===== config.mk =====
export PLATFORM = ihp-sg13g2
export DESIGN_NAME = timer_apb_regs
export DESIGN_NICKNAME = d
export VERILOG_FILES = /design/src/rtl/timer_apb_regs.sv
export SDC_FILE = /design/constraint.sdc
export NUM_CORES = 1
export LEC_CHECK = 0
export ABC_CLOCK_PERIOD_IN_PS = 1300
export BUFFER_PORTS_ARGS = -buffer_cell sg13g2_buf_2
export CAP_MARGIN = 40
export CELL_PAD_IN_SITES_DETAIL_PLACEMENT = 0
export CELL_PAD_IN_SITES_GLOBAL_PLACEMENT = 1
export CORE_AREA = 22 22 122 95
export CTS_CLUSTER_SIZE = 4
export DETAILED_ROUTE_END_ITERATION = 7
export DIE_AREA = 0 0 144 117
export PLACE_DENSITY = 0.85
export SYNTH_ARGS = -nofsm -noshare
export SYNTH_HDL_FRONTEND = slang
export SYNTH_SLANG_ARGS = --single-unit

===== constraint.sdc =====
create_clock -name PCLK -period 1.3 [get_ports PCLK]
set_input_delay 0.13 -clock PCLK [delete_from_list [all_inputs] [get_ports PCLK]]
set_output_delay 0.13 -clock PCLK [all_outputs]
set_load 0.005 [all_outputs]

===== src/rtl/timer_apb_regs.sv =====
// -----------------------------------------------------------------------------
// timer_apb_regs
//
// APB slave register bank in front of the 8-bit timer counter stage. Holds the
// software-visible TDR (reload/compare data), TCR (control) and TSR (status)
// registers, feeds TDR/TCR/Clk_SEL to the counter, and turns the counter's
// over_flow/under_flow indications into sticky, write-0-to-clear status flags
// plus a combined interrupt.
//
// Register map (PADDR):
//   0x00 TDR  R/W [7:0]
//   0x01 TCR  R/W [7:0]   ([1:0] = Clk_SEL, [6] = OVF irq enable, [3] = UDF irq enable)
//   0x02 TSR  [0] OVF, [1] UDF, [7:2] read 0; writing 0 to a bit clears it
//   other     PSLVERR=1, writes ignored, PRDATA=0
//
// Ports:
//   PCLK, RST                      clock, asynchronous active-low reset
//   PSEL, PENABLE, PWRITE,
//   PADDR[7:0], PWDATA[7:0]        APB request
//   PRDATA[7:0], PREADY, PSLVERR   APB response (all registered)
//   TDR[7:0], TCR[7:0], Clk_SEL    register outputs to the counter
//   over_flow, under_flow          counter events (level or pulse, PCLK domain)
//   irq                            (TSR[0] & TCR[6]) | (TSR[1] & TCR[3])
// -----------------------------------------------------------------------------
module timer_apb_regs #(
  parameter int unsigned WAIT_CYCLES = 0,      // PREADY-low access cycles, 0..7
  parameter logic [7:0]  TDR_RST     = 8'h00,
  parameter logic [7:0]  TCR_RST     = 8'h00
) (
  input  logic       PCLK,
  input  logic       RST,
  input  logic       PSEL,
  input  logic       PENABLE,
  input  logic       PWRITE,
  input  logic [7:0] PADDR,
  input  logic [7:0] PWDATA,
  output logic [7:0] PRDATA,
  output logic       PREADY,
  output logic       PSLVERR,
  output logic [7:0] TDR,
  output logic [7:0] TCR,
  output logic [1:0] Clk_SEL,
  input  logic       over_flow,
  input  logic       under_flow,
  output logic       irq
);

  typedef enum logic [1:0] {
    S_IDLE,
    S_SETUP,
    S_WAIT,
    S_ACCESS
  } state_t;

  // Last wait-counter value before PREADY is raised (unused when WAIT_CYCLES=0).
  localparam logic [2:0] WAIT_LAST = (WAIT_CYCLES == 0) ? 3'd0 : 3'(WAIT_CYCLES - 1);

  state_t      r_state;
  logic [2:0]  r_wait_cnt;
  logic [7:0]  r_tdr;
  logic [7:0]  r_tcr;
  logic [1:0]  r_tsr;
  logic        r_ovf_prev;
  logic        r_udf_prev;

  logic        w_setup_phase;
  logic        w_sel_tdr;
  logic        w_sel_tcr;
  logic        w_sel_tsr;
  logic        w_addr_err;
  logic        w_enter_access;
  logic        w_commit;
  logic [7:0]  w_rd_data;
  logic [1:0]  w_tsr_clr;
  logic [1:0]  w_tsr_set;

  assign w_setup_phase = PSEL & ~PENABLE;
  assign w_sel_tdr     = (PADDR == 8'h00);
  assign w_sel_tcr     = (PADDR == 8'h01);
  assign w_sel_tsr     = (PADDR == 8'h02);
  assign w_addr_err    = ~(w_sel_tdr | w_sel_tcr | w_sel_tsr);

  // The setup phase is recognised on the edge that ends it, so with zero wait
  // states PREADY is already high in the first PENABLE cycle.
  assign w_enter_access =
      (((r_state == S_IDLE) || (r_state == S_SETUP)) && w_setup_phase && (WAIT_CYCLES == 0)) ||
      ((r_state == S_WAIT) && PSEL && (r_wait_cnt == WAIT_LAST));

  // Writes land on the edge that closes the PREADY=1 cycle; a dropped PSEL
  // in that cycle cancels the update.
  assign w_commit = (r_state == S_ACCESS) & PSEL & PENABLE & PWRITE;

  // NOTE: every signal assigned in always_comb gets a default first so no latch is inferred.
  always_comb begin
    w_rd_data = 8'h00;
    if (w_sel_tdr)      w_rd_data = r_tdr;
    else if (w_sel_tcr) w_rd_data = r_tcr;
    else if (w_sel_tsr) w_rd_data = {6'b0, r_tsr};
  end

  // Rising-edge detect: a level held high sets its flag only once.
  assign w_tsr_set = {under_flow & ~r_udf_prev, over_flow & ~r_ovf_prev};
  // Write-0-to-clear; a set event on the same edge wins.
  assign w_tsr_clr = (w_commit && w_sel_tsr) ? ~PWDATA[1:0] : 2'b00;

  // NOTE: sequential state uses non-blocking assignments so every register samples pre-edge values.
  always_ff @(posedge PCLK or negedge RST) begin
    if (!RST) begin
      r_state    <= S_IDLE;
      r_wait_cnt <= 3'd0;
    end else begin
      case (r_state)
        S_IDLE, S_SETUP: begin
          if (w_setup_phase) begin
            r_wait_cnt <= 3'd0;
            r_state    <= (WAIT_CYCLES == 0) ? S_ACCESS : S_WAIT;
          end else if (!PSEL) begin
            r_state <= S_IDLE;
          end
        end
        S_WAIT: begin
          if (!PSEL) begin
            r_state <= S_IDLE;
          end else if (r_wait_cnt == WAIT_LAST) begin
            r_state <= S_ACCESS;
          end else begin
            r_wait_cnt <= r_wait_cnt + 3'd1;
          end
        end
        // PENABLE is still high here; a held PSEL means a back-to-back
        // transfer may present its setup phase next cycle.
        S_ACCESS: r_state <= PSEL ? S_SETUP : S_IDLE;
        default:  r_state <= S_IDLE;
      endcase
    end
  end

  // Response is captured on entry to ACCESS and held for exactly that cycle.
  always_ff @(posedge PCLK or negedge RST) begin
    if (!RST) begin
      PREADY  <= 1'b0;
      PRDATA  <= 8'h00;
      PSLVERR <= 1'b0;
    end else begin
      PREADY  <= w_enter_access;
      PRDATA  <= (w_enter_access && !PWRITE) ? w_rd_data : 8'h00;
      PSLVERR <= w_enter_access & w_addr_err;
    end
  end

  always_ff @(posedge PCLK or negedge RST) begin
    if (!RST) begin
      r_tdr      <= TDR_RST;
      r_tcr      <= TCR_RST;
      r_tsr      <= 2'b00;
      r_ovf_prev <= 1'b0;
      r_udf_prev <= 1'b0;
    end else begin
      if (w_commit && w_sel_tdr) r_tdr <= PWDATA;
      if (w_commit && w_sel_tcr) r_tcr <= PWDATA;
      r_tsr      <= w_tsr_set | (r_tsr & ~w_tsr_clr);
      r_ovf_prev <= over_flow;
      r_udf_prev <= under_flow;
    end
  end

  assign TDR     = r_tdr;
  assign TCR     = r_tcr;
  assign Clk_SEL = r_tcr[1:0];
  assign irq     = (r_tsr[0] & r_tcr[6]) | (r_tsr[1] & r_tcr[3]);

endmodule


==> impl_metrics.yaml <==
placed_design:
  hpwl_um: 4220
  routabilityCongestion: 0.5445
  portBuffers: 51
pwr:
  p_leak_nw: 250.1
  power.clock.fraction_pct: 25.0
  switching_share_pct: 14.75
  power_frac_comb_pct: 4.4
  power.switching_uw: 305.5
  power_per_cell_area_nw_per_um2: 601.8
  peakVddDrop_mv: 2.525
  p_seq_share_pct: 70.6
  p_int_mw: 1.765
die:
  dieWidth_um: 144
  n_tap_cell: 0
  fp.dieArea_um2: 16850
  io_pins: 52
  coreArea_um2: 7171
  rows: 19
  start_util_pct: 38.46
  die_height_um: 117
timing:
  tns_ns: 0
  fmax_ghz: 0.8665
  drv_fanout: 0
  fin_crit_ns: 1.154
  maxSlewHeadroom_pct: 91.11
  hold_viol: 0
  skew_ns: 0.006334
  worst_slew_pin_slew_ns: 0.2229
  holdWs_ns: 0.06534
  setup_viol: 0
  drv_slew: 0
  post-route-period-util_pct: 88.78
  rsz0062_at_grt: "no"
logic_synthesis:
  synth-compound-area-share_pct: 6.769
  yosysSeqAreaShare_pct: 62.18
  netlist_area_um2: 2758
  ys_seq_elements: 35
  synthFlopType: "dfrbpq_1"
  synth_comb_area_leader: "simple AND/OR/NAND/NOR gates"
  syn_avg_cell_area_um2: 20.74
  synth_cell_types: 23
  syn_inst: 133
  yosys_warnings: 1
  syn-num-nets: 156
  synthSimpleGateAreaFrac_pct: 14.80
  synth_xor_xnor_area_share_pct: 0
  synthMuxAreaShare_pct: 12.50
worst_hold_path:
  hold_class: "in -> reg"
  hold_path_depth: 2
clocking:
  cts_buffer_depth: 2
  cts_sinks: 35
  h-tree-depth: 3
  cts-buffers-inserted: 9
  postCtsSetupBuffers: 0
  cts_tree: "built"
  cts_root_buf: "buf_4"
  clk_pin_slew_worst_paths_ns: 0.04
  worstSkewPairLatency_ns: 0.22
routing:
  drc: 0
  wl_metal2_um: 2849
  drtIter0Drc: 37
  drtPass1Iterations: 4
  wl_per_cell_um: 25.82
  drt-total-wl_um: 5267
  via_per_inst: 5.471
  ant_nets: 0
  vias: 1116
  wl_metal3_um: 2378
  dr_wl_metal4_um: 38
  top_layer: "Metal4"
layout:
  nets: 224
  nFillCells: 424
  utilization_pct: 47.98
  n_antenna_cell: 0
  syn_to_final_growth_pct: 24.74
  drive_gt1_share_pct: 31.37
setup_path:
  r2r_cells: 5
  path_class: "reg -> reg"
  crit_path_start_kind: "flip-flop"
  cp.required_ns: 1.40
  cp_slowest_cell: "dfrbpq_1"
  end_kind: "flip-flop"
  reg2reg_setup_slack_ns: 0.15
  worst-path-max-fanout: 8
  worstPathArrival_ns: 1.26
  slowest_delay_ns: 0.23
  path_cells: "and3_1 -> nand4_1 -> nor3_2 -> buf_2 -> mux2_1"
global_routing:
  grtUsageTotal_pct: 4.588
  grt_pass1_wl_um: 8445
  antenna_found_initial: 0
  first_global_vias: 1261
  grt_overflow: 0
  grt_max_degree: 9
run_status:
  status: "complete, no violations"
flow_run:
  cap_violations: 0
## power groups by stage
stage	clock, mW	combinational, mW	sequential, mW
floorplan	0	0.0320	1.48
global placement	0	0.0864	1.48
detailed placement	0	0.0877	1.48
global route	0.560	0.102	1.46
CTS	0.521	0.0881	1.46
finish	0.517	0.0909	1.46
## worst max-delay path, delay by kind of cell, from the launching register on
family,cells,cell delay (ns)
AND/OR/NAND/NOR,3,0.45
flip-flops,1,0.23
multiplexers,1,0.18
buffers and inverters,1,0.18
## flip-flops by register name, summed over array words and instances (netlist names)
signal      cells
r_wait_cnt      3
r_udf_prev      1
r_ovf_prev      1
TCR             8
TDR             8
r_tsr           2
PRDATA          8
PSLVERR         1
r_state         2
PREADY          1
## per-stage QoR
step	total power, mW	setup WS [ns]	instances	instance area (µm²)
final	2.070	0.1459	204	3440
after global routing	2.124	0.02574	204	3440
after CTS	2.071	0.1408	202	3407
after detailed placement	1.567	0.1258	188	3250
after global placement	1.565	0.1382	188	3250
after floorplan	1.511	0.1995	133	2758
## Yosys cell counts, drive strengths merged (3+ instances only)
cell	instances	area share (%)
dfrbpq	35	62
nor3	5	1.9
o21ai	4	1.3
nand2	4	1.1
and2	8	2.6
nor2b	6	2.0
mux2	19	13
a21oi	8	2.6
a22oi	6	2.4
inv	9	1.8
nor4	3	1.6
nor2	10	2.6
buf	7	2.0
## routing by layer
layer | vias to the layer above | track usage (%)
Metal1 | 620 | -
Metal2 | 484 | 11.62
Metal4 | 0 | 0
Metal5 | - | 0
Metal3 | 12 | 7.302
## logic make-up after synthesis
family	count (synthesis)
multiplexers	19
flip-flops	35
AO/OA/AOI/OAI	19
AND/OR/NAND/NOR	44
buffers and inverters	16
## worst paths after layout
kind | from | endpoint
worst max-delay path | r_state[1] | TDR[2]
worst min-delay path | PWRITE | PRDATA[1]
worst max register to register | r_state[1] | TDR[2]
worst min register to register | TDR[6] | TDR[6]
max in group asynchronous | RST | TDR[6]
min in group asynchronous | RST | r_tsr[1]
## what timing repair did
| action | 4_1_cts | 5_1_grt |
|---|---|---|
| hold buffers | 0 | 2 |
| hold endpoints to repair | 0 | 2 |
| resized for setup | 0 | 0 |
## final cells by class
class,count,area [µm²],share of cell area [%]
Multi-Input combinational cell,82,939.9,27.32
Timing Repair Buffer,64,578.8,16.82
Sequential cell,35,1715,49.84
Inverter,9,48.99,1.424
Clock buffer,9,130.6,3.797
Clock inverter,5,27.22,0.7911
## cell usage in the layout (no fill, tap or decap), types with 2 or more instances in the layout
master	count
nor4_1	2
nor2b_1	6
nand2_1	4
and2_1	8
dfrbpq_1	35
a22oi_1	6
a21oi_1	8
nor2_1	10
buf_1	9
dlygate4sd3_1	2
o21ai_1	4
nand3_1	2
inv_1	14
buf_2	53
nor3_1	4
mux2_1	19
or2_1	2
buf_4	9
(Power assumes the default switching activity.)
